File: config.mk
export PLATFORM = asap7
export DESIGN_NAME = tiny_decimator_flat
export DESIGN_NICKNAME = d
export VERILOG_FILES = /design/src/rtl/tiny_decimator_pkg.sv /design/src/rtl/tiny_decimator_if.sv /design/src/rtl/tiny_decimator_fifo.sv /design/src/rtl/tiny_decimator.sv /design/src/flat_wrapper.sv
export SDC_FILE = /design/constraint.sdc
export NUM_CORES = 1
export LEC_CHECK = 0
export ABC_AREA = 1
export BUFFER_PORTS_ARGS = -buffer_cell BUFx4_ASAP7_75t_R
export CAP_MARGIN = 15
export CORE_MARGIN = 1
export CORE_UTILIZATION = 31
export CORNER = BC
export DETAILED_ROUTE_END_ITERATION = 16
export SLEW_MARGIN = 10
export SYNTH_ARGS = -nofsm -noshare
export SYNTH_HDL_FRONTEND = slang
export SYNTH_SLANG_ARGS = --single-unit
File: constraint.sdc
# times in ps, capacitances in fF
create_clock -name clk -period 210 [get_ports clk]
set_input_delay 10.5 -clock clk [delete_from_list [all_inputs] [get_ports clk]]
set_output_delay 10.5 -clock clk [all_outputs]
set_load 1 [all_outputs]
File: src/rtl/tiny_decimator_pkg.sv
// Shared types and helpers for the tiny_decimator block.
package tiny_decimator_pkg;

  typedef enum logic [0:0] {
    SM_IDLE = 1'b0,
    SM_RUN  = 1'b1
  } state_t;

  // Map a requested factor onto the legal range 1..max_decim.
  function automatic int unsigned clamp_decim(input int unsigned factor,
                                              input int unsigned max_decim);
    if (factor == 0) return 1;
    if (factor > max_decim) return max_decim;
    return factor;
  endfunction

endpackage

File: src/rtl/tiny_decimator_if.sv
// Sample stream bus for tiny_decimator: input handshake, output handshake and FIFO level.
interface tiny_decimator_if #(
  parameter int G_DATA_WIDTH = 16,
  parameter int G_FIFO_DEPTH = 4
);
  localparam int LW = $clog2(G_FIFO_DEPTH) + 1;

  logic [G_DATA_WIDTH-1:0] din;
  logic                    din_valid;
  logic                    din_ready;
  logic [G_DATA_WIDTH-1:0] dout;
  logic                    dout_valid;
  logic                    dout_ready;
  logic [LW-1:0]           fifo_level;

  modport master (
    output din, din_valid, dout_ready,
    input  din_ready, dout, dout_valid, fifo_level
  );

  modport slave (
    input  din, din_valid, dout_ready,
    output din_ready, dout, dout_valid, fifo_level
  );

endinterface

File: src/rtl/tiny_decimator_fifo.sv
// Show-ahead FIFO holding kept samples; head, empty, full and level come straight from registers.
module tiny_decimator_fifo #(
  parameter int G_DATA_WIDTH = 16,
  parameter int G_DEPTH      = 4
) (
  input  logic                            clk,
  input  logic                            reset_n,
  input  logic [G_DATA_WIDTH-1:0]         wr_value,
  input  logic                            wr_valid,
  input  logic                            rd_accept,
  input  logic                            flush,
  output logic [G_DATA_WIDTH-1:0]         head_value,
  output logic                            empty,
  output logic                            full,
  output logic [$clog2(G_DEPTH):0]        level
);
  localparam int PW = $clog2(G_DEPTH);
  localparam int LW = PW + 1;

  logic [PW-1:0]           wr_ptr_q, wr_ptr_d;
  logic [PW-1:0]           rd_ptr_q, rd_ptr_d;
  logic [LW-1:0]           level_q, level_d;
  logic [G_DATA_WIDTH-1:0] mem_q [G_DEPTH];
  logic                    wr_en;
  logic                    rd_en;

  assign empty = (level_q == '0);
  assign full  = (level_q == LW'(G_DEPTH));
  assign wr_en = wr_valid & ~full & ~flush;
  assign rd_en = rd_accept & ~empty & ~flush;

  // Masking keeps dout at zero whenever nothing is queued.
  assign head_value = empty ? '0 : mem_q[rd_ptr_q];
  assign level      = level_q;

  always_comb begin
    wr_ptr_d = wr_ptr_q;
    rd_ptr_d = rd_ptr_q;
    level_d  = level_q;
    if (flush) begin
      wr_ptr_d = '0;
      rd_ptr_d = '0;
      level_d  = '0;
    end else begin
      if (wr_en) wr_ptr_d = wr_ptr_q + PW'(1);
      if (rd_en) rd_ptr_d = rd_ptr_q + PW'(1);
      case ({wr_en, rd_en})
        2'b10:   level_d = level_q + LW'(1);
        2'b01:   level_d = level_q - LW'(1);
        default: level_d = level_q;
      endcase
    end
  end

  always_ff @(posedge clk or negedge reset_n) begin
    if (!reset_n) begin
      wr_ptr_q <= '0;
      rd_ptr_q <= '0;
      level_q  <= '0;
    end else begin
      wr_ptr_q <= wr_ptr_d;
      rd_ptr_q <= rd_ptr_d;
      level_q  <= level_d;
    end
  end

  for (genvar gi = 0; gi < G_DEPTH; gi++) begin : g_entry
    logic [G_DATA_WIDTH-1:0] entry_d;

    always_comb begin
      entry_d = mem_q[gi];
      if (wr_en && (wr_ptr_q == PW'(gi))) entry_d = wr_value;
    end

    always_ff @(posedge clk or negedge reset_n) begin
      if (!reset_n) mem_q[gi] <= '0;
      else          mem_q[gi] <= entry_d;
    end
  end

endmodule

File: src/rtl/tiny_decimator.sv
// Integer-factor decimator: keeps sample 0 of every group of D accepted samples into a small FIFO.
// Optional drop_count statistics port is enabled with `define TINY_DECIMATOR_STATS_EN.
module tiny_decimator
  import tiny_decimator_pkg::*;
#(
  parameter int G_DATA_WIDTH = 16,
  parameter int G_MAX_DECIM  = 16,
  parameter int G_FIFO_DEPTH = 4
) (
  input  logic                       clk,
  input  logic                       reset_n,
  input  logic                       enable,
  input  logic [$clog2(G_MAX_DECIM):0] decim_factor,
`ifdef TINY_DECIMATOR_STATS_EN
  output logic [31:0]                drop_count,
`endif
  tiny_decimator_if.slave            bus
);
  localparam int CW = $clog2(G_MAX_DECIM) + 1;

  state_t        state_q, state_d;
  logic [CW-1:0] phase_q, phase_d;
  logic [CW-1:0] d_active_q, d_active_d;
  logic [CW-1:0] factor_clamped;
  logic          din_ready_int;
  logic          accept;
  logic          keep;
  logic          flush;
  logic          fifo_empty;
  logic          fifo_full;

  assign factor_clamped = CW'(clamp_decim(32'(decim_factor), G_MAX_DECIM));

  // Non-zero phases are always accepted, so discards never stall the upstream FIR.
  assign din_ready_int = (state_q == SM_RUN) && ((phase_q != '0) || !fifo_full);
  assign accept        = bus.din_valid & din_ready_int;
  assign keep          = accept & (phase_q == '0);
  assign flush         = (state_q == SM_RUN) & ~enable;

  assign bus.din_ready  = din_ready_int;
  assign bus.dout_valid = ~fifo_empty;

  always_comb begin
    state_d    = state_q;
    phase_d    = phase_q;
    d_active_d = d_active_q;
    case (state_q)
      SM_IDLE: begin
        phase_d    = '0;
        d_active_d = factor_clamped;
        if (enable) state_d = SM_RUN;
      end
      SM_RUN: begin
        if (!enable) begin
          state_d = SM_IDLE;
          phase_d = '0;
        end else if (accept) begin
          // A new factor is only picked up at a group boundary.
          if (phase_q == d_active_q - CW'(1)) begin
            phase_d    = '0;
            d_active_d = factor_clamped;
          end else begin
            phase_d = phase_q + CW'(1);
          end
        end
      end
      default: state_d = SM_IDLE;
    endcase
  end

  always_ff @(posedge clk or negedge reset_n) begin
    if (!reset_n) begin
      state_q    <= SM_IDLE;
      phase_q    <= '0;
      d_active_q <= CW'(1);
    end else begin
      state_q    <= state_d;
      phase_q    <= phase_d;
      d_active_q <= d_active_d;
    end
  end

  tiny_decimator_fifo #(
    .G_DATA_WIDTH (G_DATA_WIDTH),
    .G_DEPTH      (G_FIFO_DEPTH)
  ) u_fifo (
    .clk        (clk),
    .reset_n    (reset_n),
    .wr_value   (bus.din),
    .wr_valid   (keep),
    .rd_accept  (bus.dout_ready),
    .flush      (flush),
    .head_value (bus.dout),
    .empty      (fifo_empty),
    .full       (fifo_full),
    .level      (bus.fifo_level)
  );

`ifdef TINY_DECIMATOR_STATS_EN
  logic [31:0] drop_count_q, drop_count_d;

  always_comb begin
    drop_count_d = drop_count_q;
    if (state_q == SM_IDLE) begin
      drop_count_d = '0;
    end else if (accept && (phase_q != '0) && (drop_count_q != 32'hFFFF_FFFF)) begin
      drop_count_d = drop_count_q + 32'd1;
    end
  end

  always_ff @(posedge clk or negedge reset_n) begin
    if (!reset_n) drop_count_q <= '0;
    else          drop_count_q <= drop_count_d;
  end

  assign drop_count = drop_count_q;
`endif

endmodule

File: src/flat_wrapper.sv
// flat-port wrapper written by rule: the top's interface ports become plain ports
module tiny_decimator_flat import tiny_decimator_pkg::*;
#(
  parameter int G_DATA_WIDTH = 16,
  parameter int G_MAX_DECIM  = 16,
  parameter int G_FIFO_DEPTH = 4
)
  (clk, reset_n, enable, decim_factor, bus_din, bus_din_valid, bus_dout_ready, bus_din_ready, bus_dout, bus_dout_valid, bus_fifo_level);
  tiny_decimator_if #(.G_DATA_WIDTH(G_DATA_WIDTH), .G_FIFO_DEPTH(G_FIFO_DEPTH)) bus_i ();
  input  logic clk;
  input  logic reset_n;
  input  logic enable;
  input  logic [$clog2(G_MAX_DECIM):0] decim_factor;
  input wire logic [$bits(bus_i.din)-1:0] bus_din;
  input wire logic [$bits(bus_i.din_valid)-1:0] bus_din_valid;
  input wire logic [$bits(bus_i.dout_ready)-1:0] bus_dout_ready;
  output wire logic [$bits(bus_i.din_ready)-1:0] bus_din_ready;
  output wire logic [$bits(bus_i.dout)-1:0] bus_dout;
  output wire logic [$bits(bus_i.dout_valid)-1:0] bus_dout_valid;
  output wire logic [$bits(bus_i.fifo_level)-1:0] bus_fifo_level;
  assign bus_i.din = bus_din;
  assign bus_i.din_valid = bus_din_valid;
  assign bus_i.dout_ready = bus_dout_ready;
  assign bus_din_ready = bus_i.din_ready;
  assign bus_dout = bus_i.dout;
  assign bus_dout_valid = bus_i.dout_valid;
  assign bus_fifo_level = bus_i.fifo_level;
  tiny_decimator #(.G_DATA_WIDTH(G_DATA_WIDTH), .G_MAX_DECIM(G_MAX_DECIM), .G_FIFO_DEPTH(G_FIFO_DEPTH)) u_core (.clk(clk), .reset_n(reset_n), .enable(enable), .decim_factor(decim_factor), .bus(bus_i));
endmodule
File: asap7_excerpts/config.mk
# From asap7/config.mk (excerpt)
# A value set with ?= is a default, which the design's own settings replace.
export DONT_USE_CELLS          = *x1p*_ASAP7* *xp*_ASAP7*
export DONT_USE_CELLS          += SDF* ICG*
export PLACE_DENSITY ?= 0.60
export MIN_ROUTING_LAYER       ?= M2
export MIN_CLK_ROUTING_LAYER   ?= M4
export MAX_ROUTING_LAYER       ?= M7
File: asap7_excerpts/tech.lef
# From asap7/lef/asap7_tech_1x_201209.lef (excerpt)
LAYER M2
  TYPE ROUTING ;
  DIRECTION HORIZONTAL ;
  WIDTH 0.018 ;
  PITCH 0.045 0.036 ;
END M2
LAYER M3
  TYPE ROUTING ;
  DIRECTION VERTICAL ;
  PITCH 0.036 ;
  WIDTH 0.018 ;
END M3
LAYER M4
  TYPE ROUTING ;
  DIRECTION HORIZONTAL ;
  PITCH 0.048 ;
  WIDTH 0.024 ;
END M4
LAYER M5
  TYPE ROUTING ;
  DIRECTION VERTICAL ;
  PITCH 0.048 ;
  WIDTH 0.024 ;
END M5
LAYER M6
  TYPE ROUTING ;
  DIRECTION HORIZONTAL ;
  PITCH 0.064 ;
  WIDTH 0.032 ;
END M6
LAYER M7
  TYPE ROUTING ;
  DIRECTION VERTICAL ;
  PITCH 0.064 ;
  WIDTH 0.032 ;
  TYPE ROUTING ;
  DIRECTION VERTICAL ;
END M7
# From asap7/lef/asap7sc7p5t_28_R_1x_220121a.lef (excerpt)
SITE asap7sc7p5t
  CLASS CORE ;
  SIZE 0.054 BY 0.270 ;
END asap7sc7p5t
File: asap7_excerpts/setRC.tcl
# From asap7/setRC.tcl (excerpt)
# Resistance in kohm and capacitance in fF, per um of wire. Final timing uses extracted values instead.
set_layer_rc -layer M2 -resistance 4.62311E-02 -capacitance 1.84542E-01
set_layer_rc -layer M3 -resistance 3.63251E-02 -capacitance 1.53955E-01
set_layer_rc -layer M4 -resistance 2.03083E-02 -capacitance 1.89434E-01
set_layer_rc -layer M5 -resistance 1.93005E-02 -capacitance 1.71593E-01
set_layer_rc -layer M6 -resistance 1.18619E-02 -capacitance 1.76146E-01
set_layer_rc -layer M7 -resistance 1.25311E-02 -capacitance 1.47030E-01
set_wire_rc -signal -resistance 3.23151E-02 -capacitance 1.73323E-01
set_wire_rc -clock -resistance 5.13971E-02 -capacitance 1.44549E-01
File: asap7_excerpts/cells.lib
/* An excerpt, not the whole library; the values are those that the flow read. Cells: for some kinds
   of gate, the type with the most instances after synthesis (run 1). Some cells of the worst setup
   path after layout (run 1) are included. Delay tables are given for some arcs of that path, cut to
   the rows and columns near its slews and loads. The other tables are samples, cut to their first
   index points. Units and nominal conditions, the same in each file, are given once. Everything
   else is left out. */
/* asap7/lib/NLDM/asap7sc7p5t_AO_RVT_FF_nldm_211120.lib.gz */
library (asap7sc7p5t_AO_RVT_FF_nldm_211120) {
  delay_model : table_lookup;
  capacitive_load_unit (1,ff);
  leakage_power_unit : "1pW";
  time_unit : "1ps";
  voltage_unit : "1V";
  nom_temperature : 0;
  nom_voltage : 0.77;
  operating_conditions (PVT_0P77V_0C) {
    process : 1;
    temperature : 0;
    voltage : 0.77;
  }
  lu_table_template (delay_template_7x7_x1) {
    variable_1 : input_net_transition;
    variable_2 : total_output_net_capacitance;
  }
  power_lut_template (power_template_7x7_x1) {
    variable_1 : input_transition_time;
    variable_2 : total_output_net_capacitance;
  }
  cell (AO21x1_ASAP7_75t_R) {
    area : 0.08748;
    leakage_power () {
      value : 82.0151;
    }
    pin (Y) {
      direction : output;
      function : "(A1 * A2) + (B)";
      internal_power () {
        related_pin : "B";
        when : "(!A1 * !A2)";
        rise_power (power_template_7x7_x1) {
          index_1 ("5, 10, 20");
          index_2 ("0.72, 1.44");
          values ( \
            "0.124563, 0.130423", \
            "0.118582, 0.123404", \
            "0.11508, 0.119451" \
          );
        }
      }
    }
    pin (A1) {
      direction : input;
      capacitance : 0.620008;
    }
    pin (A2) {
      direction : input;
      capacitance : 0.634173;
    }
    pin (B) {
      direction : input;
      capacitance : 0.634463;
    }
  }
  cell (AOI21x1_ASAP7_75t_R) {
    area : 0.11664;
    pin (Y) {
      direction : output;
      function : "(!A1 * !B) + (!A2 * !B)";
      timing () {
        related_pin : "A2";
        timing_sense : negative_unate;
        timing_type : combinational;
        cell_rise (delay_template_7x7_x1) {
          index_1 ("5, 10, 20");
          index_2 ("2.88, 5.76, 11.52");
          values ( \
            "13.1391, 20.4504, 35.0378", \
            "14.3608, 21.6687, 36.3202", \
            "16.7629, 24.143, 38.7732" \
          );
        }
      }
    }
    pin (A1) {
      direction : input;
      capacitance : 1.23979;
    }
    pin (A2) {
      direction : input;
      capacitance : 1.08977;
    }
    pin (B) {
      direction : input;
      capacitance : 1.24162;
    }
  }
}
/* asap7/lib/NLDM/asap7sc7p5t_INVBUF_RVT_FF_nldm_220122.lib.gz */
library (asap7sc7p5t_INVBUF_RVT_FF_nldm_211120) {
  cell (INVx1_ASAP7_75t_R) {
    area : 0.04374;
    leakage_power () {
      value : 32.6162;
    }
    pin (Y) {
      direction : output;
      function : "!A";
    }
    pin (A) {
      direction : input;
      capacitance : 0.683716;
    }
  }
}
/* asap7/lib/NLDM/asap7sc7p5t_SIMPLE_RVT_FF_nldm_211120.lib.gz */
library (asap7sc7p5t_SIMPLE_RVT_FF_nldm_250407) {
  lu_table_template (delay_template_7x7) {
    variable_1 : input_net_transition;
    variable_2 : total_output_net_capacitance;
  }
  cell (NAND2x1_ASAP7_75t_R) {
    area : 0.08748;
    cell_leakage_power : 73.0228;
    leakage_power () {
      value : 73.0228;
    }
    pin (Y) {
      direction : output;
      function : "(!A) + (!B)";
      timing () {
        related_pin : "A";
        timing_sense : negative_unate;
        timing_type : combinational;
        cell_fall (delay_template_7x7) {
          index_1 ("10, 20, 40");
          index_2 ("1.44, 2.88");
          values ( \
            "8.19198, 11.166", \
            "9.55224, 12.9468", \
            "11.3913, 15.4823" \
          );
        }
      }
    }
    pin (A) {
      direction : input;
      capacitance : 1.07898;
    }
    pin (B) {
      direction : input;
      capacitance : 1.08055;
    }
  }
  cell (NOR2x1_ASAP7_75t_R) {
    area : 0.08748;
    cell_leakage_power : 45.8729;
    leakage_power () {
      value : 45.8729;
    }
    pin (Y) {
      direction : output;
      function : "(!A * !B)";
    }
    pin (A) {
      direction : input;
      capacitance : 1.08944;
    }
    pin (B) {
      direction : input;
      capacitance : 1.10419;
    }
  }
  cell (NOR2x2_ASAP7_75t_R) {
    area : 0.1458;
    pin (Y) {
      direction : output;
      function : "(!A * !B)";
      timing () {
        related_pin : "B";
        timing_sense : negative_unate;
        timing_type : combinational;
        cell_fall (delay_template_7x7) {
          index_1 ("20, 40");
          index_2 ("2.88, 5.76");
          values ( \
            "11.553, 15.7468", \
            "14.6501, 20.1329" \
          );
        }
      }
    }
    pin (A) {
      direction : input;
      capacitance : 2.10831;
    }
    pin (B) {
      direction : input;
      capacitance : 2.22658;
    }
  }
}
/* asap7/lib/NLDM/asap7sc7p5t_SEQ_RVT_FF_nldm_220123.lib */
library (asap7sc7p5t_SEQ_RVT_FF_nldm_220123) {
  lu_table_template (delay_template_7x7) {
    variable_1 : input_net_transition;
    variable_2 : total_output_net_capacitance;
  }
  power_lut_template (passive_power_template_7x1) {
    variable_1 : input_transition_time;
  }
  cell (DFFASRHQNx1_ASAP7_75t_R) {
    area : 0.37908;
    leakage_power () {
      value : 190.671;
    }
    pin (QN) {
      direction : output;
      function : "IQN";
      timing () {
        related_pin : "CLK";
        timing_sense : non_unate;
        timing_type : rising_edge;
        cell_fall (delay_template_7x7) {
          index_1 ("10, 20, 40");
          index_2 ("2.88, 5.76");
          values ( \
            "48.2945, 57.9249", \
            "51.0991, 60.73", \
            "55.2367, 64.8754" \
          );
        }
      }
    }
    pin (CLK) {
      direction : input;
      capacitance : 0.503152;
      internal_power () {
        when : "(!D * !RESETN * !SETN * !QN)";
        rise_power (passive_power_template_7x1) {
          index_1 ("5, 10");
          values ( \
            "0.3345, 0.32966" \
          );
        }
      }
    }
    pin (D) {
      direction : input;
      capacitance : 0.623429;
    }
    pin (RESETN) {
      direction : input;
      capacitance : 0.802909;
    }
    pin (SETN) {
      direction : input;
      capacitance : 1.16446;
    }
    ff (IQN,IQNN) {
      clear : "!SETN";
      clocked_on : "CLK";
      next_state : "!D";
      preset : "!RESETN";
    }
  }
}
## The excerpt's cells in the synthesized netlist (run 1)

Instances and area:

| cell type | count | area (um^2) |
|---|---|---|
| AO21x1 | 101 | 8.835 |
| DFFASRHQNx1 | 82 | 31.085 |
| NOR2x1 | 54 | 4.724 |
| NAND2x1 | 40 | 3.499 |
| INVx1 | 26 | 1.137 |
| AOI21x1 | 22 | 2.566 |
| NOR2x2 | 13 | 1.895 |
| types not in the excerpt (26) | 119 | 14.113 |
| total | 457 | 67.855 |

## Cell delays on the worst setup path of the routed design (run 1)

Extracted parasitics: loads include the wires, and delays are computed at the effective capacitance, not at the whole load.

- Path type: register -> register
- Clock arrival at the launching flip-flop: 48.3 ps

Arcs:

| cell type | arc | edges | input wire delay (ps) | slew at the input (ps) | load capacitance (fF) | arc delay (ps) |
|---|---|---|---|---|---|---|
| DFFASRHQNx1 | CLK -> QN | rise -> fall | 0.0 | 20.1 | 3.50 | 53.0 |
| NAND3x2 | C -> Y | fall -> rise | 0.5 | 30.9 | 2.27 | 20.4 |
| NOR2x2 | B -> Y | rise -> fall | 0.2 | 21.4 | 3.36 | 12.4 |
| AOI21x1 | A2 -> Y | fall -> rise | 0.2 | 14.6 | 3.37 | 16.6 |
| NAND2x1 | A -> Y | rise -> fall | 0.3 | 25.9 | 1.63 | 10.5 |
| OR4x2 | D -> Y | fall -> fall | 0.2 | 12.7 | 4.43 | 38.7 |
| BUFx6f | A -> Y | fall -> fall | 0.4 | 21.2 | 18.71 | 20.5 |
| NAND2x2 | A -> Y | fall -> rise | 8.0 | 32.6 | 0.68 | 13.3 |
| OA21x2 | B -> Y | rise -> rise | 0.0 | 13.2 | 0.86 | 16.7 |

- Arrival time: 260.3 ps
- Data required time: 246.4 ps
- Setup slack: -13.9 ps

==> flow_summary.toml, run 1 <==
[yosys]
yosysTopAreaCell = "DFFASRHQNx1"
synthXorXnorAreaFrac_pct = 2.600
synthTopCellsByArea = "DFFASRHQNx1, AO21x1, NOR2x1"
netlist_area_um2 = 67.86
synth_seq_area_share_pct = 45.81
ys_ff_latch = 82
yosys.area_share.adder_pct = 0
synth-simple-area-share_pct = 20.65
synth_comb_area_leader = "compound AO/OA/AOI/OAI gates"
yosysUniqueCellTypes = 33
postSynthCellCount = 457
synth_compound_area_share_pct = 24.32
syn_avg_cell_area_um2 = 0.1485
ys_warn_count = 1
yosys.area.top_type_share_pct = 45.81

[grt]
grt_pass1_wl_um = 2258
grt_use_total_pct = 6.255
grt_pass1_vias = 4592
use_m3_pct = 13.06
overflow = 0
busiest_layer = "M2"
m4_usage_pct = 2.336
grt_util_m2_pct = 14.07
grt_max_degree = 50

[layout]
fillers = 1036
drive_above_1_share_pct = 43.23
regArea_um2 = 31.08
num_antenna_cells = 0
area_growth_pct = 37.26
final_area_um2 = 93.14
final_cells = 802
multi_input_area_um2 = 34.38
fin_nets = 715

[clock_network]
cts_root_buf = "BUFx4"
cts_buffers = 9
clk_pin_slew_worst_paths_ps = 20
tritoncts = "built"
clock-sinks = 82
insertion_delay_ps = 49
max-clock-path-buffers = 2
htreeDepth = 3

[drt]
wl_um = 1437
drt_iter0_drc = 67
drt-pass1-iter-count = 3
dr_total_vias = 4796
ant_nets = 0
routedWlPerCell_um = 1.792
drc = 0
vias_per_cell = 5.980

[timing]
worstMarginPinSlew_ps = 182.0
grt_setup_unrepaired = "yes"
fmax_ghz = 4.467
timing.final.crit_period_ps = 223.9
whs_ps = 4.855
fin_crit_sh_pct = 106.6
hold_violations = 0
finClkSkew_ps = 3.130
drv_slew = 0
setup_ws_ps = -13.85
tns_ps = -643.9
slew_headroom_pct = 43.12
finalSetupViolations = 86

[worst_setup_path]
crit_required_ps = 246
cp_cell_sequence = "NAND3x2, NOR2x2, AOI21x1, NAND2x1, OR4x2, BUFx6f, NAND2x2, OA21x2"
worst_path_max_delay_cell = "DFFASRHQNx1"
crit_path_end_kind = "flop"
arrival_ps = 260
path_max_fanout = 8
crit_type = "reg -> reg"
critPathBufInv = 1
critPathLaunchType = "flop"
max_stage_delay_ps = 53
path_delay_family = "simple AND/OR/NAND/NOR gates"

[placed_design]
dp_hpwl_um = 938.3
dp_cells = 714
finalWeightedCongestion = 0.5329
placed_area_um2 = 81.43
numPortBuffers = 46
post-place-ws_ps = -6.440

[die]
pin_count = 47
initial_core_util_pct = 31.57
die_h_um = 16.79
fp.dieW_um = 16.79
dieArea_um2 = 282.0
core.rowCount = 54
coreArea_um2 = 214.9

[power_and_ir_drop]
power.share.clock_pct = 12.2
pwr-share-seq_pct = 32.7
intPower_w = 0.002347
switching_share_pct = 36.13
p_per_area_nw_per_um2 = 39450
p_comb_share_pct = 55.1
p_leak_nw = 53.14
switchingPower_w = 0.001328
ir_drop_mv = 9.615

[outcome]
failed_checks = "negative setup slack"
status = "finished, violations left"

[flow_run]
max_cap_violations = 0

[worst_hold_path]
hold_path.class = "in -> reg"
power groups by stage:
stage | registers, W | clock network [W] | logic, W
after CTS | 0.00116 | 0.000452 | 0.00195
after detailed placement | 0.00118 | 0 | 0.00186
final | 0.00120 | 0.000447 | 0.00203
after global routing | 0.00122 | 0.000469 | 0.00211
after global placement | 0.00117 | 0 | 0.00184
after floorplan | 0.00116 | 0 | 0.00137
final timing paths:
kind | cells past startpoint | endpoint | slack [ps] | start
min reg2reg | 2 | u_core.u_fifo.mem_q[17] | 48 | u_core.u_fifo.mem_q[17]
min in group asynchronous | 5 | u_core.d_active_q[0] | 6 | reset_n
max reg2reg | 8 | u_core.u_fifo.mem_q[29] | -14 | u_core.phase_q[2]
min | 5 | u_core.d_active_q[1] | 5 | decim_factor[1]
max | 8 | u_core.u_fifo.mem_q[29] | -14 | u_core.phase_q[2]
max in group asynchronous | 5 | u_core.d_active_q[1] | 125 | reset_n
routing by layer:
layer  share of wire [%]  wire length, um
M7                     0                0
M6                     0                0
M5                   1.2               17
M4                   8.1              117
M2                    38              549
M3                    52              753
per-stage QoR:
stage / power [W] / utilization [%]
finish: 0.003675 / 43.33
detailed placement: 0.003030 / 37.89
CTS: 0.003564 / 41.69
floorplan: 0.002528 / -
global placement: 0.003014 / 37.89
global route: 0.003799 / 43.33
worst min-delay path: cells and delay by family:
kind | cells | cell delay, ps
AND/OR/NAND/NOR | 1 | 9
buffers and inverters | 3 | 41
AO/OA/AOI/OAI | 1 | 6
sequential cells by signal, summed over array words and instances, names as in the netlist:
name / cells
u_core.state_q: 1
u_core.u_fifo.rd_ptr_q: 2
u_core.d_active_q: 5
u_core.u_fifo.wr_ptr_q: 2
u_core.u_fifo.mem_q: 64
u_core.phase_q: 5
u_core.u_fifo.level: 3
final cells by class:
| cell class | count | share of cell area (%) |
|---|---|---|
| Clock buffer | 12 | 1.738 |
| Tap cell | 108 | 3.381 |
| Inverter | 31 | 1.706 |
| Tie cell | 82 | 3.851 |
| Sequential cell | 82 | 33.38 |
| Timing Repair Buffer | 167 | 18.11 |
| Clock inverter | 4 | 0.9236 |
| Multi-Input combinational cell | 316 | 36.91 |
cell families after synthesis:
family	after synthesis
buffers and inverters	58
other	1
AOI/OAI and AO/OA	170
DFF	82
xor gates and xnor gates	11
and+or+nand+nor	135
cell usage in the layout, fill, tap and decap left out, types with 3 or more instances in the layout:
cell,instances
BUFx6f,14
AO21x1,101
BUFx12,3
AND3x1,3
NAND3x1,3
OAI21x1,13
BUFx2,51
OR4x1,3
INVx3,3
BUFx4f,4
NAND2x2,12
TIEHIx1,82
NOR2x1,26
NAND2x1,32
AO21x2,13
XOR2x2,9
AND3x4,3
BUFx3,44
BUFx12f,8
OA21x2,19
INVx2,4
DFFASRHQNx1,82
AOI21x1,22
INVx1,22
NOR2x2,41
INVx4,3
BUFx4,55
AND2x2,6
synthesized netlist by cell type, drive strengths merged:
cell and number:
OA21 19, AND2 6, XNOR2 2, AO21 114, NAND3 5, XOR2 9
DFFASRHQN 82, NAND2 44, NOR3 2, OAI22 1, AOI21 22, TIEHI 1
AND3 6, OR4 4, BUF 27, NOR2 67, AOI211 1, AND4 1
OAI21 13, INV 31
repair_timing:
item / in CTS / in global routing
setup buffers: 13 / 3
pin swaps: 7 / 9
hold buffers: 51 / 0
gates cloned: 2 / 4
resized for setup: 17 / 49
endpoints found under the hold margin: 125 / 0
endpoints found under the setup margin: 55 / 92
Power figures use the tool's default switching activity.
==> run 2: changes to the inputs <==
--- a/config.mk
+++ b/config.mk
@@ -5,7 +5,6 @@
 export SDC_FILE = /design/constraint.sdc
 export NUM_CORES = 1
 export LEC_CHECK = 0
-export ABC_AREA = 1
 export BUFFER_PORTS_ARGS = -buffer_cell BUFx4_ASAP7_75t_R
 export CAP_MARGIN = 15
 export CORE_MARGIN = 1
==> flow_summary.toml, run 2 <==
[drt]
dr_total_vias = 4833
wl_um = 1384
drc = 0
routedWlPerCell_um = 1.800
ant_nets = 0
vias_per_cell = 6.285
drt-pass1-iter-count = 4
drt_iter0_drc = 105

[layout]
largest_register = "u_core.u_fifo.mem_q"
num_antenna_cells = 0
utilization_pct = 39.76
fin_nets = 683
largest_reg_flops = 64
final_common_cell = "NAND2x1"
area_growth_pct = 25.40
drive_above_1_share_pct = 45.54
fillers = 1082
most-common-layout-cells = "NAND2x1, OA21x2, DFFASRHQNx1, TIEHIx1, BUFx2"
reg_top3 = "u_core.u_fifo.mem_q (64), u_core.d_active_q (5), u_core.phase_q (5)"

[clock_network]
htreeDepth = 3
clk_pin_slew_worst_paths_ps = 18
max-clock-path-buffers = 2
cts_buffers = 9
clock-sinks = 82
cts_root_buf = "BUFx4"
insertion_delay_ps = 48
tritoncts = "built"

[timing]
finalSetupViolations = 0
grt_setup_unrepaired = "yes"
finClkSkew_ps = 3.836
slew_headroom_pct = 35.28
drv_slew = 0
fin_crit_sh_pct = 99.73
worstMarginPinSlew_ps = 207.1
fmax_ghz = 4.775
hold_violations = 0
timing.final.crit_period_ps = 209.4

[worst_setup_path]
critPathBufInv = 3
cp.depth = 6
ff2ff_setup_slack_ps = 4
crit_required_ps = 200
crit_type = "reg -> out"
cp_cell_sequence = "BUFx6f, BUFx12f, NAND2x1, OA211x2, OA21x2, BUFx4"
path_max_fanout = 17
max_stage_delay_ps = 44
path_delay_family = "buffers and inverters"
r2r_cells = 7
arrival_ps = 199
crit_path_end_kind = "output pin"
critPathLaunchType = "flop"
worst_path_max_delay_cell = "DFFASRHQNx1"

[die]
initial_core_util_pct = 31.71
dieArea_um2 = 285.0
coreArea_um2 = 216.5
die_h_um = 16.88
core.rowCount = 54
fp.dieW_um = 16.88
pin_count = 47

[yosys]
ys_ff_latch = 82
yosysMostFrequentCell = "NAND2x1"
ys_warn_count = 1
syn_avg_cell_area_um2 = 0.1476
synth_seq_area_share_pct = 45.28
yosysUniqueCellTypes = 33
postSynthCellCount = 465
yosysTopAreaCell = "DFFASRHQNx1"
synth_common_cells = "NAND2x1, OA21x2, DFFASRHQNx1"
async_flop_share_pct = 100.0
synthTopCellsByArea = "DFFASRHQNx1, NAND2x1, OA21x2"
yosys.area.top_type_share_pct = 45.28
netlist_area_um2 = 68.66
ys.flop_type = "DFFASRHQNx1"

[grt]
grt_pass1_vias = 4470
grt_max_degree = 52
grt_use_total_pct = 6.003
grt_pass1_wl_um = 2190
overflow = 0

[outcome]
status = "finished clean"

[power_and_ir_drop]
p_per_area_nw_per_um2 = 29230
p_leak_nw = 49.42
total_power_w = 0.002517
ir_drop_mv = 8.640

[placed_design]
dp_hpwl_um = 854.9
finalWeightedCongestion = 0.5363
numPortBuffers = 46

[flow_run]
max_cap_violations = 0

[worst_hold_path]
hold_path.class = "in -> reg"
hold-path-cell-count = 4
-- run 2: what timing repair did --
item                                    4_1_cts  5_1_grt
gates resized for setup                      13       29
setup buffers                                 5        4
hold buffers                                 52        0
pin swaps                                     0        9
endpoints found under the setup margin       17       19
cloned                                        2        2
hold endpoints to repair                    123        0
-- run 2: final cells by class --
class | instances | area (um2) | area share, %
tap | 108 | 3.149 | 3.658
clock inverter | 3 | 0.2624 | 0.3048
inverter | 49 | 2.172 | 2.523
multi-input combinational | 302 | 31.55 | 36.65
sequential | 82 | 31.08 | 36.11
clock buffer | 12 | 1.400 | 1.626
tie | 82 | 3.587 | 4.166
timing repair buffer | 131 | 12.89 | 14.97
-- run 2: final timing paths --
kind,start,endpoint
hold reg to reg,u_core.d_active_q[3],u_core.d_active_q[3]
min in group asynchronous,reset_n,u_core.d_active_q[0]
setup / recovery,u_core.u_fifo.rd_ptr_q[1],bus_dout[0]
setup reg to reg,u_core.u_fifo.level[2],u_core.u_fifo.mem_q[6]
max in group asynchronous,reset_n,u_core.u_fifo.mem_q[24]
hold / removal,bus_din_valid,u_core.phase_q[0]
-- run 2: stage by stage --
step                      setup WS, ps  hold slack [ps]  instance area, um2  cells  setup TNS [ps]
after global placement           18.27            20.47               77.80    689               0
after floorplan                  14.57           -15.29               72.20    546               0
after detailed placement         16.39            20.65               77.80    689               0
final                           0.5585            5.256               86.09    769               0
after CTS                       0.4751            3.944               84.37    763               0
after global routing            -7.297            3.079               86.09    769          -83.76
-- run 2: power breakdown --
part | switching (W) | internal, W
registers | 0.000142 | 0.000774
clock network | 0.000206 | 0.000171
logic | 0.000470 | 0.000754
total | 0.000817 | 0.00170
-- run 2: cell families after synthesis --
logic type | after synthesis | synth area share, %
AO/OA/AOI/OAI | 138 | 22.19
flip-flops | 82 | 45.28
XOR/XNOR | 13 | 3.037
AND/OR/NAND/NOR | 151 | 20.05
buffers and inverters | 80 | 9.386
other | 1 | 0.06371
-- run 2: worst min-delay path: cells and delay by family --
family	cells	cell delay [ps]
AOI/OAI and AO/OA	1	14
buffers and inverters	2	30
and+or+nand+nor	1	13
-- run 2: per-layer routing --
metal	vias up	wire, um	global-route usage (%)
M7	-	0	0
M6	0	0	0
M1	1853	-	-
M3	224	681	12.20
M2	2731	553	13.76
M4	25	129	2.235
M5	0	19	1.072
==> run 3: changes to the inputs <==
--- a/config.mk
+++ b/config.mk
@@ -11,6 +11,7 @@
 export CORE_UTILIZATION = 31
 export CORNER = BC
 export DETAILED_ROUTE_END_ITERATION = 16
+export PLACE_DENSITY_LB_ADDON = 0.3
 export SLEW_MARGIN = 10
 export SYNTH_ARGS = -nofsm -noshare
 export SYNTH_HDL_FRONTEND = slang
==> flow_summary.toml, run 3 (synthesized netlist as in run 2, its figures left out) <==
[timing]
whs_ps = 4.309
worstMarginPinSlew_ps = 137.1
finalSetupViolations = 3
drv_slew = 0
tns_ps = -1.659
grt_setup_unrepaired = "yes"
setup_ws_ps = -0.6933
finClkSkew_ps = 3.116
slew_headroom_pct = 57.14
timing.final.crit_period_ps = 210.7
hold_violations = 0
fin_crit_sh_pct = 100.3
fmax_ghz = 4.746

[worst_setup_path]
max_stage_delay_ps = 44
crit_required_ps = 200
cp_cell_sequence = "BUFx6f, BUFx12f, NAND2x1, OA211x2, OA21x2, BUFx4"
crit_path_end_kind = "output pin"
arrival_ps = 200
path_max_fanout = 8
ff2ff_setup_slack_ps = 5
path_delay_family = "buffers and inverters"
crit_type = "reg -> out"
critPathBufInv = 3
critPathLaunchType = "flop"
worst_path_max_delay_cell = "DFFASRHQNx1"

[die]
initial_core_util_pct = 31.71
pin_count = 47
die_h_um = 16.88
dieArea_um2 = 285.0
fp.dieW_um = 16.88
coreArea_um2 = 216.5
core.rowCount = 54

[clock_network]
htreeDepth = 3
max-clock-path-buffers = 2
insertion_delay_ps = 49
clock-sinks = 82
clk_pin_slew_worst_paths_ps = 21
cts_root_buf = "BUFx4"
cts_buffers = 9
tritoncts = "built"

[drt]
drc = 0
wl_m3_um = 698
ant_nets = 0
vias_per_cell = 6.373
routedWlPerCell_um = 1.829
dr_total_vias = 4926
drt_iter0_drc = 124
m2_length_um = 573
wl_um = 1414
routed.top_layer = "M5"
m4WireLength_um = 119
drt-pass1-iter-count = 3

[layout]
utilization_pct = 40.48
regArea_um2 = 31.08
area_growth_pct = 27.67
final_cells = 773
largest_register = "u_core.u_fifo.mem_q"
fin_nets = 686
largest_reg_flops = 64
drive_above_1_share_pct = 46.77
most-common-layout-cells = "NAND2x1, OA21x2, DFFASRHQNx1, TIEHIx1, BUFx2"
num_antenna_cells = 0
final_common_cell = "NAND2x1"
multi_input_area_um2 = 31.86
fillers = 1053
reg_top3 = "u_core.u_fifo.mem_q (64), u_core.d_active_q (5), u_core.phase_q (5)"

[grt]
overflow = 0
grt_max_degree = 37
grt_pass1_wl_um = 2273
grt_use_total_pct = 6.190
grt_pass1_vias = 4564

[power_and_ir_drop]
ir_drop_mv = 7.715
p_leak_nw = 50.91
p_per_area_nw_per_um2 = 29820

[outcome]
failed_checks = "negative setup slack"
status = "finished, violations left"

[worst_hold_path]
hold_path.class = "in -> reg"

[placed_design]
dp_hpwl_um = 865.8
post-place-ws_ps = 9.924
numPortBuffers = 46
finalWeightedCongestion = 0.5363
dp_cells = 690

[flow_run]
max_cap_violations = 0
## run 3: changes by cell type in the layout (fill, tap and decap cells not counted), sizes merged
cell,before,now
BUF,143,145
CKINVDC,0,2
## run 3: layer usage
| layer | global-route usage [%] | up-vias |
|---|---|---|
| M1 | - | 1860 |
| M2 | 14.90 | 2779 |
| M3 | 12.09 | 259 |
| M4 | 2.180 | 28 |
| M5 | 1.115 | 0 |
| M6 | 0 | 0 |
| M7 | 0 | - |
## run 3: metrics by stage
| stage | area (um2) | power [W] |
|---|---|---|
| detailed placement | 78.00 | 0.002017 |
| global route | 87.66 | 0.002706 |
| floorplan | 72.20 | 0.001782 |
| CTS | 85.89 | 0.002519 |
| finish | 87.66 | 0.002614 |
| global placement | 78.00 | 0.002008 |
## run 3: what timing repair did
action                                 4_1_cts  5_1_grt
resized for setup                           16       43
setup buffers                                8        2
gates cloned                                 4        1
endpoints found under the hold margin      109        0
pin swaps                                    1       38
hold buffers                                52        0
setup endpoints to repair                   17       17
## run 3: where the power goes
part,leakage [nW],switching (W),internal (W)
combinational,39.4,0.000491,0.000788
clock,1.54,0.000230,0.000186
sequential,9.96,0.000147,0.000772
## run 3: worst reg2reg max path, stage by stage (launching register included)
cell,delay (ps)
DFFASRHQNx1,45
BUFx3,17
AND2x4,15
AND2x4,16
OR5x1,35
BUFx6f,25
NAND2x1,26
OA21x2,17
## run 3: area by class of cell
| type | instances | area share, % |
|---|---|---|
| clock inverters | 5 | 1.048 |
| clock buffers | 11 | 1.580 |
| repair buffers | 134 | 15.40 |
| well taps | 108 | 3.593 |
| flip-flops and latches | 82 | 35.46 |
| tie cells | 82 | 4.092 |
| inverters | 49 | 2.478 |
| multi-input cells | 302 | 36.34 |
## run 3: final timing paths
kind / startpoint / to / cells after the start
worst max-delay path: u_core.u_fifo.rd_ptr_q[1] / bus_dout[15] / 6
worst min-delay path: enable / u_core.state_q / 4
worst max register to register: u_core.u_fifo.level[1] / u_core.u_fifo.mem_q[63] / 7
worst min register to register: u_core.d_active_q[3] / u_core.d_active_q[3] / 1
max in group asynchronous: reset_n / u_core.d_active_q[3] / 5
min in group asynchronous: reset_n / u_core.d_active_q[0] / 5
